## config.mk

```make
export PLATFORM = ihp-sg13g2
export DESIGN_NAME = img_sram_arbiter_flat
export DESIGN_NICKNAME = d
export VERILOG_FILES = /design/src/rtl/img_sram_pkg.sv /design/src/rtl/img_sram_arbiter_if.sv /design/src/rtl/img_sram_addr_gen.sv /design/src/rtl/img_sram_arbiter.sv /design/src/flat_wrapper.sv
export SDC_FILE = /design/constraint.sdc
export NUM_CORES = 1
export LEC_CHECK = 0
export ABC_AREA = 1
export BUFFER_PORTS_ARGS = -buffer_cell sg13g2_buf_4
export CORE_UTILIZATION = 45
export DETAILED_ROUTE_END_ITERATION = 8
export GPL_ROUTABILITY_DRIVEN = 0
export PLACE_DENSITY_LB_ADDON = 0.08
export SETUP_SLACK_MARGIN = 0.05
export SYNTH_ARGS = -nofsm -noshare
export SYNTH_HDL_FRONTEND = slang
export SYNTH_SLANG_ARGS = --single-unit
```

## constraint.sdc

```tcl
create_clock -name clk -period 2.9 [get_ports clk]
set_input_delay 0.29 -clock clk [delete_from_list [all_inputs] [get_ports clk]]
set_output_delay 0.29 -clock clk [all_outputs]
set_load 0.005 [all_outputs]
```

## src/rtl/img_sram_pkg.sv

```systemverilog
// Shared types and constants for the image SRAM arbiter slice.
// Latency: none (types and a pure helper function only).
// Backpressure: not applicable.
package img_sram_pkg;

  localparam int IMG_DIM = 256;
  localparam int PIX_W   = 8;
  localparam int ADDR_W  = 8;
  localparam int LEN_W   = 9;

  typedef logic [PIX_W-1:0]    pix_t;
  typedef logic [ADDR_W-1:0]   coord_t;
  typedef logic [LEN_W-1:0]    len_t;
  typedef logic [2*ADDR_W-1:0] addr_flat_t;

  typedef struct packed {
    coord_t row;
    coord_t col;
  } img_addr_t;

  typedef enum logic [1:0] {IDLE, BURST, LAST} arb_state_e;
  typedef enum logic [1:0] {HOLD, READ, WRITE} sram_op_e;

  // Raster step. Row sits above col in the packed struct, so a plain
  // increment carries col 255 into the next row and (255,255) wraps to (0,0).
  function automatic img_addr_t raster_next(input img_addr_t a);
    return img_addr_t'(addr_flat_t'(a) + addr_flat_t'(1));
  endfunction

endpackage

```

## src/rtl/img_sram_arbiter_if.sv

```systemverilog
// Bundle of loader write, burst command, read data and SRAM pin signals.
// Latency: none (wires only).
// Backpressure: wr_ready / rd_cmd_ready; rd_data has no backpressure.
interface img_sram_arbiter_if;
  import img_sram_pkg::*;

  logic   wr_valid;
  logic   wr_ready;
  coord_t wr_row;
  coord_t wr_col;
  pix_t   wr_data;

  logic   rd_cmd_valid;
  logic   rd_cmd_ready;
  coord_t rd_cmd_row;
  coord_t rd_cmd_col;
  len_t   rd_cmd_len;

  logic   rd_data_valid;
  pix_t   rd_data;
  logic   rd_data_last;
  logic   rd_busy;

  coord_t sram_row;
  coord_t sram_col;
  pix_t   sram_din;
  logic   sram_write_en;
  logic   sram_sense_en;
  pix_t   sram_dout;

  modport slave (
    input  wr_valid, wr_row, wr_col, wr_data,
    input  rd_cmd_valid, rd_cmd_row, rd_cmd_col, rd_cmd_len,
    input  sram_dout,
    output wr_ready, rd_cmd_ready,
    output rd_data_valid, rd_data, rd_data_last, rd_busy,
    output sram_row, sram_col, sram_din, sram_write_en, sram_sense_en
  );

  modport master (
    output wr_valid, wr_row, wr_col, wr_data,
    output rd_cmd_valid, rd_cmd_row, rd_cmd_col, rd_cmd_len,
    output sram_dout,
    input  wr_ready, rd_cmd_ready,
    input  rd_data_valid, rd_data, rd_data_last, rd_busy,
    input  sram_row, sram_col, sram_din, sram_write_en, sram_sense_en
  );

endinterface

```

## src/rtl/img_sram_addr_gen.sv

```systemverilog
// Raster address counter for read bursts: load start/length, step per issued beat.
// Latency: addr/last_beat update one clock after load or step.
// Backpressure: none; the caller steps only when a beat is actually issued.
module img_sram_addr_gen
  import img_sram_pkg::*;
(
  input  logic      clk,
  input  logic      rst,
  input  logic      load,
  input  img_addr_t load_addr,
  input  len_t      load_len,
  input  logic      step,
  output img_addr_t addr,
  output logic      last_beat
);

  len_t remaining;

  // Current beat address and beats still to issue; load has priority over step.
  always_ff @(posedge clk) begin
    if (rst) begin
      addr      <= '0;
      remaining <= '0;
    end else if (load) begin
      addr      <= load_addr;
      remaining <= load_len;
    end else if (step) begin
      addr      <= raster_next(addr);
      remaining <= remaining - len_t'(1);
    end
  end

  assign last_beat = (remaining == len_t'(1));

endmodule

```

## src/rtl/img_sram_arbiter.sv

```systemverilog
// Shares one SRAM port between single-beat loader writes and raster read bursts (optional IMG_SRAM_ARB_PERF_EN perf counters).
// Latency: write/read reaches SRAM pins 1 clk after grant; burst data 2 clks after cmd accept uncontended.
// Backpressure: wr_ready is the per-cycle grant; rd_cmd_ready only when idle; rd_data cannot be stalled.
module img_sram_arbiter
  import img_sram_pkg::*;
(
  input  logic               clk,
  input  logic               rst,
  img_sram_arbiter_if.slave  bus
`ifdef IMG_SRAM_ARB_PERF_EN
  ,
  output logic [31:0]        perf_wr_cnt,
  output logic [31:0]        perf_rd_cnt,
  output logic [31:0]        perf_stall_cnt
`endif
);

  arb_state_e state, state_nxt;
  sram_op_e   op_nxt;
  logic       rr_wr_pri;      // 1: write wins the next contended cycle
  logic       wr_pend, rd_pend, contended;
  logic       grant_wr, grant_rd;
  logic       gen_load;
  img_addr_t  gen_addr;
  logic       gen_last;

  coord_t     sram_row_q, sram_col_q;
  pix_t       sram_din_q;
  logic       sram_we_q, sram_se_q;
  logic       rd_inflight;    // a read was issued at the last posedge
  logic       last_inflight;  // ...and it was the final beat of its burst

  img_sram_addr_gen u_addr_gen (
    .clk       (clk),
    .rst       (rst),
    .load      (gen_load),
    .load_addr ('{row: bus.rd_cmd_row, col: bus.rd_cmd_col}),
    .load_len  (bus.rd_cmd_len),
    .step      (grant_rd),
    .addr      (gen_addr),
    .last_beat (gen_last)
  );

  assign rd_inflight = !sram_se_q;

  // Arbitration, SRAM op selection and FSM next state.
  always_comb begin
    state_nxt = state;
    op_nxt    = HOLD;
    wr_pend   = bus.wr_valid && !rst;
    rd_pend   = (state == BURST);
    contended = wr_pend && rd_pend;
    grant_wr  = wr_pend && (!rd_pend || rr_wr_pri);
    grant_rd  = rd_pend && (!wr_pend || !rr_wr_pri);
    gen_load  = (state == IDLE) && bus.rd_cmd_valid && (bus.rd_cmd_len != '0);

    if (grant_wr)      op_nxt = WRITE;
    else if (grant_rd) op_nxt = READ;

    case (state)
      IDLE:    if (gen_load)             state_nxt = BURST;
      BURST:   if (grant_rd && gen_last) state_nxt = LAST;
      LAST:    if (rd_inflight)          state_nxt = IDLE;
      default:                           state_nxt = IDLE;
    endcase
  end

  // FSM state and round-robin pointer (flips only on contended grants).
  always_ff @(posedge clk) begin
    if (rst) begin
      state     <= IDLE;
      rr_wr_pri <= 1'b1;
    end else begin
      state <= state_nxt;
      if (contended) rr_wr_pri <= !rr_wr_pri;
    end
  end

  // SRAM pin registers; address/data hold when the port idles.
  always_ff @(posedge clk) begin
    if (rst) begin
      sram_row_q    <= '0;
      sram_col_q    <= '0;
      sram_din_q    <= '0;
      sram_we_q     <= 1'b0;
      sram_se_q     <= 1'b1;
      last_inflight <= 1'b0;
    end else begin
      sram_we_q     <= (op_nxt == WRITE);
      sram_se_q     <= (op_nxt != READ);
      last_inflight <= grant_rd && gen_last;
      case (op_nxt)
        WRITE: begin
          sram_row_q <= bus.wr_row;
          sram_col_q <= bus.wr_col;
          sram_din_q <= bus.wr_data;
        end
        READ: begin
          sram_row_q <= gen_addr.row;
          sram_col_q <= gen_addr.col;
        end
        default: ;
      endcase
    end
  end

  // Capture read data at the posedge following each read issue.
  always_ff @(posedge clk) begin
    if (rst) begin
      bus.rd_data_valid <= 1'b0;
      bus.rd_data       <= '0;
      bus.rd_data_last  <= 1'b0;
    end else begin
      bus.rd_data_valid <= rd_inflight;
      bus.rd_data_last  <= rd_inflight && last_inflight;
      if (rd_inflight) bus.rd_data <= bus.sram_dout;
    end
  end

  assign bus.wr_ready      = grant_wr;
  assign bus.rd_cmd_ready  = (state == IDLE);
  assign bus.rd_busy       = (state != IDLE);
  assign bus.sram_row      = sram_row_q;
  assign bus.sram_col      = sram_col_q;
  assign bus.sram_din      = sram_din_q;
  assign bus.sram_write_en = sram_we_q;
  assign bus.sram_sense_en = sram_se_q;

`ifdef IMG_SRAM_ARB_PERF_EN
  // Saturating counters: granted writes, issued read beats, lost-arbitration cycles.
  always_ff @(posedge clk) begin
    if (rst) begin
      perf_wr_cnt    <= '0;
      perf_rd_cnt    <= '0;
      perf_stall_cnt <= '0;
    end else begin
      if (grant_wr && perf_wr_cnt != '1)     perf_wr_cnt    <= perf_wr_cnt + 32'd1;
      if (grant_rd && perf_rd_cnt != '1)     perf_rd_cnt    <= perf_rd_cnt + 32'd1;
      if (contended && perf_stall_cnt != '1) perf_stall_cnt <= perf_stall_cnt + 32'd1;
    end
  end
`endif

endmodule

```

## src/flat_wrapper.sv

```systemverilog
// flat-port wrapper written by rule: the top's interface ports become plain ports
module img_sram_arbiter_flat import img_sram_pkg::*;
  (clk, rst, bus_wr_valid, bus_wr_row, bus_wr_col, bus_wr_data, bus_rd_cmd_valid, bus_rd_cmd_row, bus_rd_cmd_col, bus_rd_cmd_len, bus_sram_dout, bus_wr_ready, bus_rd_cmd_ready, bus_rd_data_valid, bus_rd_data, bus_rd_data_last, bus_rd_busy, bus_sram_row, bus_sram_col, bus_sram_din, bus_sram_write_en, bus_sram_sense_en);
  img_sram_arbiter_if bus_i ();
  input  logic clk;
  input  logic rst;
  input wire logic [$bits(bus_i.wr_valid)-1:0] bus_wr_valid;
  input wire logic [$bits(bus_i.wr_row)-1:0] bus_wr_row;
  input wire logic [$bits(bus_i.wr_col)-1:0] bus_wr_col;
  input wire logic [$bits(bus_i.wr_data)-1:0] bus_wr_data;
  input wire logic [$bits(bus_i.rd_cmd_valid)-1:0] bus_rd_cmd_valid;
  input wire logic [$bits(bus_i.rd_cmd_row)-1:0] bus_rd_cmd_row;
  input wire logic [$bits(bus_i.rd_cmd_col)-1:0] bus_rd_cmd_col;
  input wire logic [$bits(bus_i.rd_cmd_len)-1:0] bus_rd_cmd_len;
  input wire logic [$bits(bus_i.sram_dout)-1:0] bus_sram_dout;
  output wire logic [$bits(bus_i.wr_ready)-1:0] bus_wr_ready;
  output wire logic [$bits(bus_i.rd_cmd_ready)-1:0] bus_rd_cmd_ready;
  output wire logic [$bits(bus_i.rd_data_valid)-1:0] bus_rd_data_valid;
  output wire logic [$bits(bus_i.rd_data)-1:0] bus_rd_data;
  output wire logic [$bits(bus_i.rd_data_last)-1:0] bus_rd_data_last;
  output wire logic [$bits(bus_i.rd_busy)-1:0] bus_rd_busy;
  output wire logic [$bits(bus_i.sram_row)-1:0] bus_sram_row;
  output wire logic [$bits(bus_i.sram_col)-1:0] bus_sram_col;
  output wire logic [$bits(bus_i.sram_din)-1:0] bus_sram_din;
  output wire logic [$bits(bus_i.sram_write_en)-1:0] bus_sram_write_en;
  output wire logic [$bits(bus_i.sram_sense_en)-1:0] bus_sram_sense_en;
  assign bus_i.wr_valid = bus_wr_valid;
  assign bus_i.wr_row = bus_wr_row;
  assign bus_i.wr_col = bus_wr_col;
  assign bus_i.wr_data = bus_wr_data;
  assign bus_i.rd_cmd_valid = bus_rd_cmd_valid;
  assign bus_i.rd_cmd_row = bus_rd_cmd_row;
  assign bus_i.rd_cmd_col = bus_rd_cmd_col;
  assign bus_i.rd_cmd_len = bus_rd_cmd_len;
  assign bus_i.sram_dout = bus_sram_dout;
  assign bus_wr_ready = bus_i.wr_ready;
  assign bus_rd_cmd_ready = bus_i.rd_cmd_ready;
  assign bus_rd_data_valid = bus_i.rd_data_valid;
  assign bus_rd_data = bus_i.rd_data;
  assign bus_rd_data_last = bus_i.rd_data_last;
  assign bus_rd_busy = bus_i.rd_busy;
  assign bus_sram_row = bus_i.sram_row;
  assign bus_sram_col = bus_i.sram_col;
  assign bus_sram_din = bus_i.sram_din;
  assign bus_sram_write_en = bus_i.sram_write_en;
  assign bus_sram_sense_en = bus_i.sram_sense_en;
  img_sram_arbiter u_core (.clk(clk), .rst(rst), .bus(bus_i));
endmodule
```

## ihp-sg13g2_excerpts/config.mk

```make
# Excerpt of ihp-sg13g2/config.mk
# A value set with ?= is a default, which the design's own settings replace.
export DONT_USE_CELLS += \
sg13g2_lgcp_1 \
sg13g2_sighold \
sg13g2_slgcp_1 \
sg13g2_dfrbp_2
export IO_PLACER_V ?= Metal2
export IO_PLACER_H ?= Metal3
export MIN_ROUTING_LAYER    ?= Metal2
export MAX_ROUTING_LAYER    ?= Metal5
```

## ihp-sg13g2_excerpts/tech.lef

```lef
# Excerpt of ihp-sg13g2/lef/sg13g2_tech.lef
LAYER Metal2
  TYPE ROUTING ;
  DIRECTION VERTICAL ;
  PITCH 0.48 ;
  WIDTH 0.20 ;
END Metal2
LAYER Metal3
  TYPE ROUTING ;
  DIRECTION HORIZONTAL ;
  PITCH 0.42 ;
  WIDTH 0.20 ;
END Metal3
LAYER Metal4
  TYPE ROUTING ;
  DIRECTION VERTICAL ;
  PITCH 0.48 ;
  WIDTH 0.20 ;
END Metal4
LAYER Metal5
  TYPE ROUTING ;
  DIRECTION HORIZONTAL ;
  PITCH 0.42 ;
  WIDTH 0.20 ;
END Metal5
# Excerpt of ihp-sg13g2/lef/sg13g2_stdcell.lef
SITE CoreSite
  CLASS CORE ;
  SIZE 0.48 BY 3.78 ;
END CoreSite
```

## ihp-sg13g2_excerpts/setRC.tcl

```tcl
# Excerpt of ihp-sg13g2/setRC.tcl
# Resistance in kohm and capacitance in pF, per um of wire. Final timing uses extracted values instead.
set_layer_rc -layer Metal2 -resistance 2.53519E-03 -capacitance 1.69121E-04
set_layer_rc -layer Metal3 -resistance 1.54329E-03 -capacitance 1.82832E-04
set_layer_rc -layer Metal4 -resistance 6.31424E-04 -capacitance 1.66454E-04
set_layer_rc -layer Metal5 -resistance 6.84051E-04 -capacitance 8.57431E-05
set_wire_rc -signal -resistance 2.07259E-03 -capacitance 1.73072E-04
set_wire_rc -clock -resistance 2.48603E-03 -capacitance 1.44812E-04
```

## ihp-sg13g2_excerpts/cells.lib

```liberty
/* Excerpt of the cell library that the flow read, with its values unchanged. It holds, for a
   selection of cell families, the type with the most instances after synthesis of the first run. It
   also covers part of the worst setup path after layout of the first run. Some of that path's arcs
   have their delay table, in full. The other tables are samples, cut to their first index points.
   Everything else is left out. */
/* ihp-sg13g2/lib/sg13g2_stdcell_typ_1p20V_25C.lib */
library (sg13g2_stdcell_typ_1p20V_25C) {
  delay_model : table_lookup;
  capacitive_load_unit (1,pf);
  leakage_power_unit : "1pW";
  time_unit : "1ns";
  voltage_unit : "1V";
  nom_temperature : 25;
  nom_voltage : 1.2;
  operating_conditions (sg13g2_stdcell_typ_1p20V_25C) {
    process : 1;
    temperature : 25;
    voltage : 1.2;
  }
  power_lut_template (POWER_7x7ds1) {
    variable_1 : input_transition_time;
    variable_2 : total_output_net_capacitance;
  }
  lu_table_template (TIMING_DELAY_7x7ds1) {
    variable_1 : input_net_transition;
    variable_2 : total_output_net_capacitance;
  }
  power_lut_template (passive_POWER_7x1ds1) {
    variable_1 : input_transition_time;
  }
  cell (sg13g2_a21oi_1) {
    area : 9.072;
    cell_leakage_power : 114.477;
    pin (Y) {
      direction : "output";
      function : "!((A1*A2)+B1)";
      max_capacitance : 0.3;
      internal_power () {
        related_pin : "B1";
        rise_power (POWER_7x7ds1) {
          index_1 ("0.0186, 0.0966, 0.174");
          index_2 ("0.001, 0.0234");
          values ( \
            "0.00220478, 0.00264468", \
            "0.00214634, 0.00240001", \
            "0.00229774, 0.00232475" \
          );
        }
      }
    }
    pin (A1) {
      direction : "input";
      capacitance : 0.00301392;
      rise_capacitance : 0.00298592;
      fall_capacitance : 0.00304192;
    }
    pin (A2) {
      direction : "input";
      capacitance : 0.00304949;
      rise_capacitance : 0.00309582;
      fall_capacitance : 0.00300316;
    }
    pin (B1) {
      direction : "input";
      capacitance : 0.00287829;
      rise_capacitance : 0.0029488;
      fall_capacitance : 0.00280779;
    }
  }
  cell (sg13g2_dfrbpq_1) {
    area : 48.9888;
    cell_leakage_power : 510.516;
    pin (Q) {
      direction : "output";
      function : "IQ";
      max_capacitance : 0.3;
      timing () {
        related_pin : "CLK";
        timing_sense : non_unate;
        timing_type : rising_edge;
        cell_rise (TIMING_DELAY_7x7ds1) {
          index_1 ("0.0186, 0.0966, 0.174, 0.3294, 0.6408, 1.263, 2.5074");
          index_2 ("0.001, 0.0234, 0.039, 0.0648, 0.108, 0.18, 0.3");
          values ( \
            "0.156312, 0.221556, 0.264872, 0.336742, 0.456284, 0.655461, 0.98727", \
            "0.193883, 0.259702, 0.303134, 0.374646, 0.494267, 0.693571, 1.02603", \
            "0.219552, 0.28525, 0.328671, 0.400172, 0.519756, 0.718981, 1.05283", \
            "0.258003, 0.323679, 0.367198, 0.438686, 0.558207, 0.75734, 1.0894", \
            "0.313349, 0.378983, 0.422406, 0.494019, 0.613563, 0.812697, 1.14462", \
            "0.389671, 0.455303, 0.498808, 0.570266, 0.689911, 0.889149, 1.22102", \
            "0.492522, 0.55849, 0.601935, 0.673454, 0.793027, 0.992345, 1.32417" \
          );
        }
      }
    }
    pin (CLK) {
      direction : "input";
      capacitance : 0.00276968;
      rise_capacitance : 0.00296935;
      fall_capacitance : 0.00253673;
      internal_power () {
        rise_power (passive_POWER_7x1ds1) {
          index_1 ("0.0186, 0.0966, 0.174");
          values ( \
            "0.0110468, 0.0106605, 0.0106869" \
          );
        }
      }
    }
    pin (D) {
      direction : "input";
      capacitance : 0.00141962;
      rise_capacitance : 0.00140953;
      fall_capacitance : 0.00142972;
    }
    pin (RESET_B) {
      direction : "input";
      capacitance : 0.00508666;
      rise_capacitance : 0.00509659;
      fall_capacitance : 0.00507838;
    }
    ff (IQ,IQN) {
      clear : "RESET_B'";
      clocked_on : "CLK";
      next_state : "D";
    }
  }
  cell (sg13g2_inv_1) {
    area : 5.4432;
    cell_leakage_power : 63.0032;
    pin (Y) {
      direction : "output";
      function : "!(A)";
      max_capacitance : 0.3;
    }
    pin (A) {
      direction : "input";
      capacitance : 0.00286745;
      rise_capacitance : 0.0029192;
      fall_capacitance : 0.00281571;
    }
  }
  cell (sg13g2_nand2_2) {
    area : 10.8864;
    pin (Y) {
      direction : "output";
      function : "!(A*B)";
      max_capacitance : 0.6;
      timing () {
        related_pin : "A";
        timing_sense : negative_unate;
        timing_type : combinational;
        cell_fall (TIMING_DELAY_7x7ds1) {
          index_1 ("0.0186, 0.0966, 0.174, 0.3294, 0.6408, 1.263, 2.5074");
          index_2 ("0.001, 0.0468, 0.078, 0.1296, 0.216, 0.36, 0.6");
          values ( \
            "0.027759, 0.128487, 0.194985, 0.3049, 0.488909, 0.795165, 1.30555", \
            "0.0486642, 0.169885, 0.237191, 0.347275, 0.531201, 0.837848, 1.34838", \
            "0.0604594, 0.205843, 0.277278, 0.388975, 0.572965, 0.879277, 1.39052", \
            "0.0763355, 0.262417, 0.345925, 0.467489, 0.655471, 0.962134, 1.4726", \
            "0.099341, 0.346731, 0.452737, 0.598365, 0.809961, 1.12933, 1.64114", \
            "0.131764, 0.467953, 0.607116, 0.796369, 1.05556, 1.42464, 1.97195", \
            "0.178595, 0.631576, 0.82412, 1.07624, 1.41814, 1.88283, 2.53313" \
          );
        }
      }
    }
    pin (A) {
      direction : "input";
      capacitance : 0.00559162;
      rise_capacitance : 0.00568422;
      fall_capacitance : 0.00549903;
    }
    pin (B) {
      direction : "input";
      capacitance : 0.00571313;
      rise_capacitance : 0.00595231;
      fall_capacitance : 0.00547395;
    }
  }
  cell (sg13g2_nor2_1) {
    area : 7.2576;
    cell_leakage_power : 82.9235;
    pin (Y) {
      direction : "output";
      function : "!(A+B)";
      max_capacitance : 0.3;
    }
    pin (A) {
      direction : "input";
      capacitance : 0.00304068;
      rise_capacitance : 0.00301218;
      fall_capacitance : 0.00306918;
    }
    pin (B) {
      direction : "input";
      capacitance : 0.00291906;
      rise_capacitance : 0.00299277;
      fall_capacitance : 0.00284534;
    }
  }
  cell (sg13g2_nor2b_2) {
    area : 12.7008;
    pin (Y) {
      direction : "output";
      function : "!(A+!B_N)";
      max_capacitance : 0.6;
      timing () {
        related_pin : "A";
        timing_sense : negative_unate;
        timing_type : combinational;
        cell_fall (TIMING_DELAY_7x7ds1) {
          index_1 ("0.0186, 0.0966, 0.174, 0.3294, 0.6408, 1.263, 2.5074");
          index_2 ("0.001, 0.0468, 0.078, 0.1296, 0.216, 0.36, 0.6");
          values ( \
            "0.0200522, 0.0762119, 0.112291, 0.171912, 0.271965, 0.438044, 0.715133", \
            "0.0392955, 0.122412, 0.161426, 0.222074, 0.321781, 0.488043, 0.765435", \
            "0.0494213, 0.157155, 0.202748, 0.268606, 0.370846, 0.537196, 0.814311", \
            "0.06187, 0.209249, 0.267419, 0.347226, 0.46118, 0.633665, 0.911071", \
            "0.0779327, 0.285803, 0.365152, 0.469308, 0.611523, 0.81034, 1.10478", \
            "0.0969394, 0.391791, 0.504998, 0.648573, 0.839886, 1.09313, 1.44283", \
            "0.116019, 0.526807, 0.692118, 0.90115, 1.1668, 1.51546, 1.96978" \
          );
        }
      }
    }
    pin (A) {
      direction : "input";
      capacitance : 0.00567165;
      rise_capacitance : 0.00582798;
      fall_capacitance : 0.00551533;
    }
    pin (B_N) {
      direction : "input";
      capacitance : 0.00268047;
      rise_capacitance : 0.00272502;
      fall_capacitance : 0.00263592;
    }
  }
  cell (sg13g2_o21ai_1) {
    area : 9.072;
    cell_leakage_power : 126.64;
    pin (Y) {
      direction : "output";
      function : "!((A1+A2)*B1)";
      max_capacitance : 0.3;
    }
    pin (A1) {
      direction : "input";
      capacitance : 0.00337155;
      rise_capacitance : 0.00346418;
      fall_capacitance : 0.00327892;
    }
    pin (A2) {
      direction : "input";
      capacitance : 0.0033406;
      rise_capacitance : 0.00352754;
      fall_capacitance : 0.00315366;
    }
    pin (B1) {
      direction : "input";
      capacitance : 0.00320963;
      rise_capacitance : 0.00329962;
      fall_capacitance : 0.00311964;
    }
  }
}
```

Word level (Yosys, flattened, before mapping)
Cells that the tools add are included.
{ "totals": {"register_bits": 65, "out_inout_bits": 39} }
{ "op_classes": {"n_addsub": 2, "eq_ne": 9, "muxes": 12, "reduce_logical": 21} }
{ "ops": {"columns": ["op", "n"], "rows": [
  ["$mux 16", 2],
  ["$pmux 8 s2", 2],
  ["$mux 9", 2],
  ["$add 16x1->16 const B", 1],
  ["$eq 9x1->1 const B", 1],
  ["$reduce_bool 9->1", 1],
  ["$sub 9x1->9 const B", 1],
  ["$logic_and 1x1->1", 8],
  ["$mux 2", 4],
  ["$pmux 2 s3", 1],
  ["$reduce_bool 2->1", 3],
  ["$logic_not 1->1", 5],
  ["$eq 2x1->1 const B", 2],
  ["$eq 2x2->1 const B", 2],
  ["$ne 2x1->1 const B", 2],
  ["$ne 2x2->1 const B", 2],
  ["$reduce_and 3->1", 1],
  ["$logic_not 2->1", 1],
  ["$logic_or 1x1->1", 2],
  ["$mux 1", 1]
]} }

Depth between registers and ports, before layout
Gate-level depths: netlist of the first run.
{ "depth": {"word_depth": 9, "ltp_mapped": 10} }

Hierarchy
A second synthesis of the first run with hierarchy kept.
{ "unflattened": {"cells_unflattened": 418, "area_unflattened_um2": 6258.8} }
{ "modules_own_cells": {"columns": ["module", "n_inst", "cells_per_inst", "area_each_um2", "seq_area_each_um2"], "rows": [
  ["img_sram_arbiter", 1, 235, 3630.6, 1959.6],
  ["img_sram_addr_gen", 1, 183, 2628.2, 1224.7]
]} }

Least setup slack after synthesis of the first run
Ideal clock, no wire load.
{ "synth_path": {"path_type": "in2out", "from": "input rst", "to": "output bus_wr_ready", "arrival_time_ps": 1110, "required_ps": 2610, "path_slack_ps": 1500, "cell_stages": 7, "path_buffers": 4, "cell_sequence": "buf_1 inv_1 buf_4 nand2_1 o21ai_1 buf_1 buf_1"} }
{ "synth_between": {"elab_chain_len": 3} }
{ "synth_rtl": {"columns": ["item", "line", "rtl"], "rows": [
  ["from (decl)", "flat_wrapper.sv:6", "input logic rst;"],
  ["$logic_not 1->1", "img_sram_arbiter.sv:50", "wr_pend = bus.wr_valid && !rst;"],
  ["$logic_and 1x1->1", "img_sram_arbiter.sv:50", null],
  ["$logic_and 1x1->1", "img_sram_arbiter.sv:53", "grant_wr = wr_pend && (!rd_pend || rr_wr_pri);"],
  ["to (decl)", "flat_wrapper.sv:16", "output wire logic [$bits(bus_i.wr_ready)-1:0] bus_wr_ready;"]
]} }
Every way passes these cells.

Final worst setup path of the first run
{ "layout_path": {"from": "register u_core.u_addr_gen.addr[2] (netlist name)", "to": "register u_core.u_addr_gen.addr[15] (netlist name)"} }
{ "layout_between": {"elab_chain_len": 3} }
{ "layout_rtl": {"columns": ["item", "line", "rtl"], "rows": [
  ["from (decl)", "img_sram_addr_gen.sv:13", "output img_addr_t addr,"],
  ["from (signal assigned)", "img_sram_addr_gen.sv:25", "addr <= load_addr;"],
  ["from (signal assigned)", "img_sram_addr_gen.sv:28", "addr <= raster_next(addr);"],
  ["$add 16x1->16", "img_sram_pkg.sv:27", "return img_addr_t'(addr_flat_t'(a) + addr_flat_t'(1));"],
  ["$mux 16", "img_sram_addr_gen.sv:27", "end else if (step) begin"],
  ["$mux 16", "img_sram_addr_gen.sv:24", "end else if (load) begin"]
]} }
Every way passes these cells. The select of a mux whose other input is x is not followed.
A chain may end at the register's enable or synchronous reset.

The excerpt's cells in the synthesized netlist of the first run
{ "synth_cells_by_type": {"columns": ["cell", "n", "total_area_um2"], "rows": [
  ["a21oi_1", 70, 635.0],
  ["dfrbpq_1", 65, 3184.3],
  ["o21ai_1", 52, 471.7],
  ["inv_1", 46, 250.4],
  ["nor2_1", 37, 268.5],
  ["nand2_2", 3, 32.7],
  ["nor2b_2", 2, 25.4],
  ["types not in the excerpt (18)", 114, 1064.6],
  ["all cells", 389, 5932.6]
]} }

Worst setup path after layout of the first run, arc by arc
Extracted parasitics: loads include the wires, and delays are computed at the effective capacitance, not at the whole load.
{ "layout_path_start": {"path_type": "reg2reg", "launch_clock_arrival_ns": 0.3260} }
{ "layout_path_arcs": {"columns": ["cell", "pins", "edges", "wire_delay_in_ns", "input_slew_ns", "load_cap_pF", "cell_delay_ns"], "rows": [
  ["dfrbpq_1", "CLK->Q", "rise->rise", 0.0000, 0.0324, 0.0160, 0.2067],
  ["inv_1", "A->Y", "rise->fall", 0.0001, 0.0732, 0.0156, 0.0795],
  ["nor3_2", "A->Y", "fall->rise", 0.0002, 0.0642, 0.0181, 0.1613],
  ["nand4_1", "A->Y", "rise->fall", 0.0003, 0.1492, 0.0221, 0.2804],
  ["nor3_2", "C->Y", "fall->rise", 0.0005, 0.2766, 0.0120, 0.1580],
  ["nand4_1", "A->Y", "rise->fall", 0.0001, 0.1401, 0.0208, 0.2649],
  ["nor3_2", "C->Y", "fall->rise", 0.0003, 0.2613, 0.0154, 0.1737],
  ["nand2_2", "A->Y", "rise->fall", 0.0001, 0.1565, 0.0108, 0.0878],
  ["nand2_2", "A->Y", "fall->rise", 0.0000, 0.0643, 0.0057, 0.0395],
  ["nor2b_2", "B_N->Y", "rise->rise", 0.0001, 0.0337, 0.0068, 0.1030],
  ["nor2b_2", "A->Y", "rise->fall", 0.0001, 0.0506, 0.0061, 0.0354]
]} }
{ "layout_path_end": {"arrival_time_ns": 1.9180, "required_ns": 3.1133, "path_slack_ns": 1.1954} }

==> metrics.md, run 1 <==
| Metric | Value |
|---|---|
| Status | `complete, but fails checks` |
| Violated checks | `max-fanout violations` |
| Power per cell area | `278 nW/um^2` |
| Tmin final | `1.70 ns` |
| Synth warn | `1` |
| Achievable Freq | `0.587 GHz` |
| Critical Path End Type | `flop` |
| Total gr overflow | `0` |
| Worst-skew pair later-pin latency | `0.33 ns` |
| CP Class | `reg2reg` |
| Max-slew headroom | `0.879` |
| Setup Total Neg Slack | `0 ns` |
| H-tree depth | `4` |
| Clk root buf | `buf_4` |
| Hold_sp | `rst` |
| Share of cells above drive strength 1 | `0.210` |
| CTS Buffer Depth | `2` |
| Post-detail-place hpwl | `10.1 mm` |
| Least-Margin Pin Slew | `0.303 ns` |
| Routed via count | `3040` |
| Cts hold-fix bufs | `0` |
| Endpoints failing setup | `0` |
| Final Util | `0.644` |
| Routed Antenna Nets | `0` |
| Vias in the first global route | `3133` |
| Yosys reg bits | `65` |
| Top Metal Used | `Metal4` |
| Final Hold Violating Endpoints | `0` |
| Final #Nets | `638` |
| Max Clock Skew | `0.00317 ns` |
| Setup bufs post-CTS | `0` |
| Worst Path Arrival | `1.92 ns` |
| Synth top area share | `0.537` |
| Top area cells in the synthesized netlist | `dfrbpq_1 (54%), a21oi_1 (11%), o21ai_1 (8.0%)` |
| Startpoint types | `flop` |
| Starting DRT DRC Count | `126` |
| Register area share after synthesis | `0.537` |
| Die Width | `150 um` |
| Finished Cell Area | `8340 um^2` |
| Hold Path Cell Cnt | `2` |
| Tightest Hold Check Type | `in2reg` |
| Die Y | `150 um` |
| CTS tree | `built` |
| Unrepaired setup endpoints after global routing | `false` |
| DRC viols | `0` |
| Io pins | `100` |
| Max_cap viols | `0` |
| Post-synthesis area per instance | `15.3 um^2` |
| Area leader, netlist | `dfrbpq_1` |
| Total Wirelength | `12.3 mm` |
| Tcrit/Tclk final | `0.588` |
| Cts repair resizes | `0` |
| CTS Sinks | `65` |
| Max-fanout violation count | `1` |
| Maximum vdd drop | `3.19 mV` |
| Total power | `2.32 mW` |
| DRT Metal2 WL | `6.51 mm` |
| Initial antenna violation count | `0` |
| Leakage | `338 nW` |
| Post-Syn Area | `5930 um^2` |
| Largest net degree at the start of global routing | `17` |
| Largest fanout on the critical path | `4` |
| FILL cells | `695` |
| Fin. max-slew vios | `0` |
| First-pass GRT wire length | `19.6 mm` |
| P&R area growth vs syn | `40.6%` |
| Core area | `13000 um^2` |
| Core Rows | `30` |
| Worst setup path startpoint | `u_core.u_addr_gen.addr[2]$_SDFFE_PP0P_` |
| Clock Pin Slew Worst Setup and Hold Paths | `0.03 ns` |
| Setup slack, reg-to-reg | `1.20 ns` |
| Synth Flop Type | `dfrbpq_1` |
| I/O Buffers | `99` |
| FF-to-FF Start | `u_core.u_addr_gen.addr[2]$_SDFFE_PP0P_` |
| Die area | `22400 um^2` |
| Worst-case reg-to-reg path depth | `10` |
| Hold endpoint | `u_core.u_addr_gen.addr[4]$_SDFFE_PP0P_` |
| Metal4 Routed Length | `97 um` |
| Diodes inserted | `0` |
| Tap cells | `0` |
| GRT Util Overall | `0.0779` |
| Vias/cell | `5.15` |
| Critical path data required time | `3.11 ns` |
| Drt first pass iters | `4` |
| Cells after Synth | `389` |
| Hold Slack | `0.107 ns` |
| WL Metal3 | `5.67 mm` |
| Placed inst area | `7870 um^2` |
| Initial core utilization | `0.458` |
| Worst flop-to-flop path endpoint | `u_core.u_addr_gen.addr[15]$_SDFFE_PP0P_` |
| Routed wire per std cell | `20.8 um` |
| TritonCTS Buffers | `17` |
| Synth cell types | `25` |
through the flow:
| stage | setup WS [ns] | std cells |
|---|---|---|
| after floorplan | 1.50 | 453 |
| after global placement | 1.13 | 558 |
| after detailed placement | 0.999 | 558 |
| after CTS | 1.21 | 590 |
| after global routing | 0.994 | 590 |
| final | 1.20 | 590 |
where the power goes:
part	total, mW	switching, mW	internal (mW)
combinational	0.287	0.144	0.142
clock	0.697	0.266	0.430
sequential	1.33	0.0309	1.30
worst max path at each step:
stage                                                        to  slack (ns)  depth (start not counted)
finish                  u_core.u_addr_gen.addr[15]$_SDFFE_PP0P_        1.20                         10
global route            u_core.u_addr_gen.addr[15]$_SDFFE_PP0P_        0.99                         10
CTS                     u_core.u_addr_gen.addr[15]$_SDFFE_PP0P_        1.21                         10
detailed placement      u_core.u_addr_gen.addr[12]$_SDFFE_PP0P_         1.0                         11
global placement    u_core.u_addr_gen.remaining[3]$_SDFFE_PP0P_        1.13                         12
floorplan                                          bus_wr_ready        1.50                          7
critical path, cell delays in order, from the launching register on:
cell      delay [ns]
dfrbpq_1        0.21
inv_1           0.08
nor3_2          0.16
nand4_1         0.28
nor3_2          0.16
nand4_1         0.26
nor3_2          0.17
nand2_2         0.09
nand2_2         0.04
nor2b_2         0.10
nor2b_2         0.04
layer usage:
metal	vias up	track usage
Metal1	1691	-
Metal2	1328	0.189
Metal3	21	0.129
Metal4	0	0
Metal5	-	0
sequential cells by signal, indices dropped and copies added (netlist names), 2 cells and up:
signal / flops
u_core.bus.rd_data: 8
u_core.u_addr_gen.remaining: 9
u_core.u_addr_gen.addr: 16
u_core.bus.sram_col: 8
u_core.state: 2
u_core.bus.sram_row: 8
u_core.bus.sram_din: 8
final cells by class:
class,count,area (um^2),share of cell area
Clock buffer,17,392,0.0470
Clock inverter,15,81.6,0.00979
Inverter,46,250,0.0300
Multi-Input combinational cell,253,2310,0.276
Sequential cell,65,3180,0.382
Tie cell,65,472,0.0566
Timing Repair Buffer,129,1650,0.198
logic make-up (layout without fill, tap and decap cells):
| kind of cell | Yosys count | after routing | share of synthesized area |
|---|---|---|---|
| other cells | 1 | 65 | 0.00122 |
| compound gates | 138 | 138 | 0.218 |
| xor+xnor | 7 | 7 | 0.0171 |
| buf+inv | 70 | 207 | 0.0734 |
| simple gates | 108 | 108 | 0.153 |
| flops | 65 | 65 | 0.537 |
Yosys cell counts, types with 3 or more instances:
library cell,n
o21ai_1,52
nor2b_1,3
nand4_1,3
a221oi_1,4
nand2_2,3
nor2_1,37
a22oi_1,12
nand2b_1,3
nor3_2,3
nand2_1,32
nand3_1,11
nand3b_1,3
dfrbpq_1,65
a21oi_1,70
xnor2_1,6
buf_1,21
nor3_1,5
inv_1,46
cell usage in the layout, fill, tap and decap left out, types with 3 or more instances in the layout:
cell type,n
nor2b_1,3
nand3_1,11
nand2_2,3
dfrbpq_1,65
buf_4,100
buf_8,16
a22oi_1,12
nor3_2,3
nor3_1,5
o21ai_1,52
nor2_1,37
buf_1,30
xnor2_1,6
nand2b_1,3
tiehi,65
nand3b_1,3
a221oi_1,4
inv_1,61
nand2_1,32
a21oi_1,70
nand4_1,3
Note: power is estimated with default switching activity, not from simulation.
==> run 2, diff against run 1 <==
- ABC_AREA: 1 -> 0
- clock period: 2.9 -> 1.6 ns (I/O delays scaled with it)
==> run 2 against run 1 <==
Against the previous run:
- the flow still finishes with violations (max-fanout violations)
- total power grew 82%
- core utilization grew 1.7 points
- cell area grew 6.0%
- count of clock-buffer cells in the layout is the same
- worst setup slack lost 0.98 ns
- routed wire length grew 11%
- die area grew 4.8%
- clock skew is essentially flat
- combinational power grew 86%
- critical endpoint is now u_core.bus.sram_row[2]$_SDFFE_PP0P_
- highest routed layer unchanged
==> metrics.md, run 2 <==
| Metric | Value |
|---|---|
| Metal4 Routed Length | `168 um` |
| Worst-skew pair later-pin latency | `0.33 ns` |
| Worst Path Arrival | `1.59 ns` |
| TritonCTS Buffers | `17` |
| Starting DRT DRC Count | `163` |
| Largest regs | `u_core.u_addr_gen.addr (16), u_core.u_addr_gen.remaining (9)` |
| Post-detail-place hpwl | `10.8 mm` |
| Largest net degree at the start of global routing | `17` |
| Routed via count | `3153` |
| Hold Slack | `0.0104 ns` |
| Leakage | `342 nW` |
| Clk root buf | `buf_4` |
| Max reg flops | `16` |
| Synth warn | `1` |
| Worst-case reg-to-reg path depth | `6` |
| CTS tree | `built` |
| Io pins | `100` |
| Initial antenna violation count | `0` |
| Critical path data required time | `1.81 ns` |
| WL Metal3 | `6.51 mm` |
| Clk pwr share | `0.301` |
| Vias/cell | `5.26` |
| Tightest Hold Check Type | `in2reg` |
| H-tree depth | `4` |
| I/O Buffers | `99` |
| Critical Path End Type | `flop` |
| Register area share after synthesis | `0.505` |
| Die Width | `153 um` |
| Largest fanout on the critical path | `8` |
| Sequential power share | `0.572` |
| Status | `complete, but fails checks` |
| Area leader, netlist | `dfrbpq_1` |
| Share of cells above drive strength 1 | `0.210` |
| CTS Sinks | `65` |
| Least-Margin Pin Slew | `0.315 ns` |
| Post-Syn Area | `6310 um^2` |
| CP Class | `reg2reg` |
| DRC viols | `0` |
| Routed Antenna Nets | `0` |
| Power share of the combinational group | `0.127` |
| Power per cell area | `476 nW/um^2` |
| Tcrit/Tclk final | `0.868` |
| Drt first pass iters | `4` |
| Clock Pin Slew Worst Setup and Hold Paths | `0.03 ns` |
| P&R area growth vs syn | `40.3%` |
| Internal | `3.41 mW` |
| Final #Nets | `647` |
| Synth Flop Type | `dfrbpq_1` |
| Endpoints failing setup | `0` |
| Commonest non-fill, non-tap cells in the layout | `buf_4 (100), dfrbpq_1 (65), tiehi (65)` |
| Max_cap viols | `0` |
| Routed wire per std cell | `22.7 um` |
| Dpl ws | `0.188 ns` |
| Core area | `13400 um^2` |
| Top area cells in the synthesized netlist | `dfrbpq_1 (51%), a21oi_1 (6.6%), mux2_1 (5.5%)` |
| Top post-synthesis cells by count | `dfrbpq_1 (65), a21oi_1 (46), nand2_1 (46)` |
| First-pass GRT wire length | `21.8 mm` |
| Switch Pwr | `0.798 mW` |
| Die Y | `153 um` |
| Post-synthesis area per instance | `16.4 um^2` |
| Diodes inserted | `0` |
| Violated checks | `max-fanout violations` |
| Tmin final | `1.39 ns` |
| Fin. max-slew vios | `0` |
| Setup Total Neg Slack | `0 ns` |
| CTS Buffer Depth | `2` |
| Total power | `4.21 mW` |
| Max-slew headroom | `0.874` |
| Die area | `23500 um^2` |
| Synth top area share | `0.505` |
| Setup bufs post-CTS | `0` |
| Startpoint types | `flop` |
| Final Hold Violating Endpoints | `0` |
| Max Clock Skew | `0.00313 ns` |
| Total Wirelength | `13.6 mm` |
| Unrepaired setup endpoints after global routing | `false` |
| Core Rows | `30` |
| Synth cell types | `35` |
| Vias in the first global route | `3463` |
| Most flop-heavy register | `u_core.u_addr_gen.addr` |
| Max-fanout violation count | `1` |
| Initial core utilization | `0.471` |
| Total gr overflow | `0` |
| Net Sw Frac | `0.189` |
| Achievable Freq | `0.720 GHz` |
| Cts repair resizes | `0` |
| Yosys reg bits | `65` |
| DRT Metal2 WL | `6.93 mm` |
| Most frequent cell after synthesis | `dfrbpq_1` |
| Commonest non-fill, non-tap cell in the layout | `buf_4` |
| Cells after Synth | `384` |
| Final Util | `0.660` |
| GRT Util Overall | `0.0819` |
| Hold Path Cell Cnt | `3` |
| Maximum vdd drop | `5.05 mV` |
| Tap cells | `0` |
| Setup WS post-layout | `0.211 ns` |
[run 2: cell count changes in the layout (fill, tap and decap cells not counted), sizes merged, moves of 6 or more]
cell,before,now
or2,0,6
a21oi,70,48
o21ai,52,7
and2,1,11
inv,61,23
nand2b,3,9
nand3,11,21
nor2,37,46
nor3,8,23
mux2,0,19
nand2,35,49
nand4,3,10
dlygate4sd3,0,15
[run 2: cells by family after synthesis]
logic type / count (synthesis) / synth area share
simple gates: 196 / 0.271
flops: 65 / 0.505
compound gates: 64 / 0.0972
buf+inv: 31 / 0.0524
mux: 19 / 0.0547
xor+xnor: 8 / 0.0184
other cells: 1 / 0.00115
[run 2: power groups by stage]
stage          sequential [mW]  combinational [mW]  clock (mW)
6_report                  2.41               0.535        1.27
5_1_grt                   2.42               0.594        1.38
4_1_cts                   2.41               0.525        1.29
3_5_place_dp              2.43               0.512           0
3_3_place_gp              2.43               0.507           0
2_1_floorplan             2.41               0.301           0
[run 2: worst max-delay path: stages (launching register included)]
cell,delay (ns)
dfrbpq_1,0.21
nand3b_1,0.30
nand2_2,0.20
buf_1,0.24
mux2_1,0.21
nor2_1,0.07
nor3_1,0.05
[run 2: repair_timing]
action                                 in CTS  in global routing
hold buffers                                7                  8
endpoints found under the hold margin       7                  8
setup endpoints to repair                   0                  0
[run 2: metal layers]
metal / GRT usage / up-vias / share of wire
Metal1: - / 1727 / -
Metal2: 0.192 / 1392 / 0.51
Metal3: 0.141 / 34 / 0.48
Metal4: 0 / 0 / 0.012
Metal5: 0 / - / 0
[run 2: path summary, 6_finish.rpt]
kind / start / end / slack, ns
max: u_core.rr_wr_pri$_SDFFE_PP1P_ / u_core.bus.sram_row[2]$_SDFFE_PP0P_ / 0.21
min: bus_rd_cmd_col[6] / u_core.u_addr_gen.addr[6]$_SDFFE_PP0P_ / 0.01
max reg2reg: u_core.rr_wr_pri$_SDFFE_PP1P_ / u_core.bus.sram_row[2]$_SDFFE_PP0P_ / 0.21
min reg2reg: u_core.last_inflight$_SDFF_PP0_ / u_core.bus.rd_data_last$_SDFF_PP0_ / 0.26
[run 2: metrics by stage]
| step | area [um^2] | cells |
|---|---|---|
| after floorplan | 6770 | 448 |
| after global placement | 8120 | 552 |
| after detailed placement | 8120 | 552 |
| after CTS | 8710 | 591 |
| after global routing | 8840 | 599 |
| final | 8840 | 599 |
[run 2: final cells by class]
cell class	instances	area [um^2]
clock buffer	17	392
sequential	65	3180
multi-input combinational	287	2780
timing repair buffer	142	1890
inverter	8	43.5
tie	65	472
clock inverter	15	81.6
fill	680	4550
==> run 3, diff against run 2 <==
- CORE_UTILIZATION: 45 -> 54
==> run 3 against run 2 <==
Against the previous run:
- the run still ends with max-fanout violations unresolved
- final cell count shrank 1.5%
- sequential power is essentially flat
- critical path depth is the same
- first-iteration DRC count grew 57%
- worst hold slack lost 0.0010 ns
- sequential share of layout area grew 0.65 points
- combinational power shrank 1%
- clock power is essentially flat
- via count grew 4.7%
- die area shrank 13%
- critical endpoint is now u_core.bus.sram_col[6]$_SDFFE_PP0P_
- largest power group unchanged
- highest routed layer unchanged
==> metrics.md, run 3 (synthesis gave the netlist of run 2 again) <==
| Metric | Value |
|---|---|
| Critical Path End Type | `flop` |
| WL Metal3 | `5.92 mm` |
| Endpoints failing setup | `0` |
| H-tree depth | `4` |
| Largest fanout on the critical path | `8` |
| Max_cap viols | `0` |
| Leakage | `229 nW` |
| CTS Buffer Depth | `2` |
| Fin. max-slew vios | `0` |
| First-pass GRT wire length | `22.1 mm` |
| Tcrit/Tclk final | `0.900` |
| Status | `complete, but fails checks` |
| CTS tree | `built` |
| Most flop-heavy register | `u_core.u_addr_gen.addr` |
| Largest regs | `u_core.u_addr_gen.addr (16), u_core.u_addr_gen.remaining (9)` |
| Setup Total Neg Slack | `0 ns` |
| Metal4 Routed Length | `505 um` |
| Commonest non-fill, non-tap cell in the layout | `buf_4` |
| Core area | `11400 um^2` |
| Max-fanout violation count | `1` |
| Max-slew headroom | `0.845` |
| Startpoint types | `flop` |
| Total gr overflow | `0` |
| Vias/cell | `5.59` |
| Cts repair resizes | `0` |
| Initial core utilization | `0.554` |
| Diodes inserted | `0` |
| CTS Sinks | `65` |
| Clk root buf | `buf_4` |
| TritonCTS Buffers | `17` |
| Crit-path max cell delay | `0.35 ns` |
| Final #Nets | `638` |
| Final Hold Violating Endpoints | `0` |
| Setup bufs post-CTS | `0` |
| Share of cells above drive strength 1 | `0.212` |
| Crit path max-delay family | `simple AND/OR/NAND/NOR gates` |
| Dpl cells | `553` |
| Max reg flops | `16` |
| Buffers & Inverters on Critical Path | `1` |
| Max Clock Skew | `0.00588 ns` |
| CP Class | `reg2reg` |
| Post-detail-place hpwl | `11.1 mm` |
| P&R area growth vs syn | `37.8%` |
| GRT Util Overall | `0.0971` |
| Achievable Freq | `0.694 GHz` |
| Initial antenna violation count | `0` |
| Die Y | `143 um` |
| Worst-path cell chain | `nand3b_1, nand2_2, buf_1, mux2_1, nand2_1, a21oi_1` |
| Critical-path top delay cell | `nand3b_1` |
| Starting DRT DRC Count | `256` |
| Commonest non-fill, non-tap cells in the layout | `buf_4 (100), dfrbpq_1 (65), tiehi (65)` |
| Cts hold-fix bufs | `1` |
| Die Width | `143 um` |
| Routed Antenna Nets | `0` |
| Worst-skew pair later-pin latency | `0.33 ns` |
| Largest net degree at the start of global routing | `17` |
| DRC viols | `0` |
| Routed wire per std cell | `23.8 um` |
| Io pins | `100` |
| Tightest Hold Check Type | `in2reg` |
| Total Wirelength | `14.0 mm` |
| Placed inst area | `8130 um^2` |
| Worst Path Arrival | `1.64 ns` |
| Drt first pass iters | `4` |
| Least-Margin Pin Slew | `0.388 ns` |
| DRT Metal2 WL | `7.63 mm` |
| Power per cell area | `484 nW/um^2` |
| Critical path data required time | `1.80 ns` |
| Violated checks | `max-fanout violations` |
| Tap cells | `0` |
| Finished Cell Area | `8690 um^2` |
| Tmin final | `1.44 ns` |
| FILL cells | `515` |
| I/O Buffers | `99` |
| Vias in the first global route | `3319` |
| Maximum vdd drop | `11.9 mV` |
| Final std cells w/o fill | `590` |
| Routed via count | `3301` |
| Clock Pin Slew Worst Setup and Hold Paths | `0.03 ns` |
| Core Rows | `28` |
| Unrepaired setup endpoints after global routing | `false` |
| Die area | `20500 um^2` |
[run 3: cell count changes in the layout (fill, tap and decap cells not counted), sizes merged]
cell,change
buf,+1
dlygate4sd3,-10
[run 3: layer usage]
metal | share of wire | global-route usage | vias up
Metal1 | - | - | 1706
Metal2 | 0.54 | 0.259 | 1500
Metal3 | 0.42 | 0.143 | 95
Metal4 | 0.036 | 0.000912 | 0
Metal5 | 0 | 0 | -
[run 3: through the flow]
stage / total power [mW] / worst slack (ns) / hold slack [ns] / utilization
2_1_floorplan: 2.71 / 0.513 / 0.244 / -
3_3_place_gp: 2.93 / 0.223 / 0.248 / 0.714
3_5_place_dp: 2.94 / 0.155 / 0.250 / 0.714
4_1_cts: 4.21 / 0.169 / 0.000457 / 0.757
5_1_grt: 4.36 / 0.0513 / -0.00272 / 0.763
6_report: 4.20 / 0.160 / 0.00939 / 0.763
[run 3: area by class of cell]
type                            instances  area (um^2)  share of cell area
Sequential cell                        65         3180               0.367
Clock inverter                         15         81.6             0.00940
Multi-Input combinational cell        287         2780               0.320
Tie cell                               65          472              0.0543
Inverter                                8         43.5             0.00501
Timing Repair Buffer                  133         1730               0.199
Clock buffer                           17          392              0.0451
[run 3: power by group]
part / switching (mW) / internal, mW
clock network: 0.487 / 0.780
registers: 0.0660 / 2.34
logic: 0.252 / 0.276
[run 3: path summary, 6_finish.rpt]
path | startpoint | end | slack [ns] | cells after the start
setup reg to reg | u_core.rr_wr_pri$_SDFFE_PP1P_ | u_core.bus.sram_col[6]$_SDFFE_PP0P_ | 0.16 | 6
setup / recovery | u_core.rr_wr_pri$_SDFFE_PP1P_ | u_core.bus.sram_col[6]$_SDFFE_PP0P_ | 0.16 | 6
hold reg to reg | u_core.last_inflight$_SDFF_PP0_ | u_core.bus.rd_data_last$_SDFF_PP0_ | 0.26 | 1
hold / removal | bus_wr_data[3] | u_core.bus.sram_din[3]$_SDFFE_PP0P_ | 0.009 | 3
[run 3: worst reg2reg max path, delay by kind of cell (launching register included)]
family,cells,stage delay (ns)
mux,1,0.22
compound gates,1,0.07
buf+inv,1,0.25
simple gates,3,0.58
flops,1,0.20
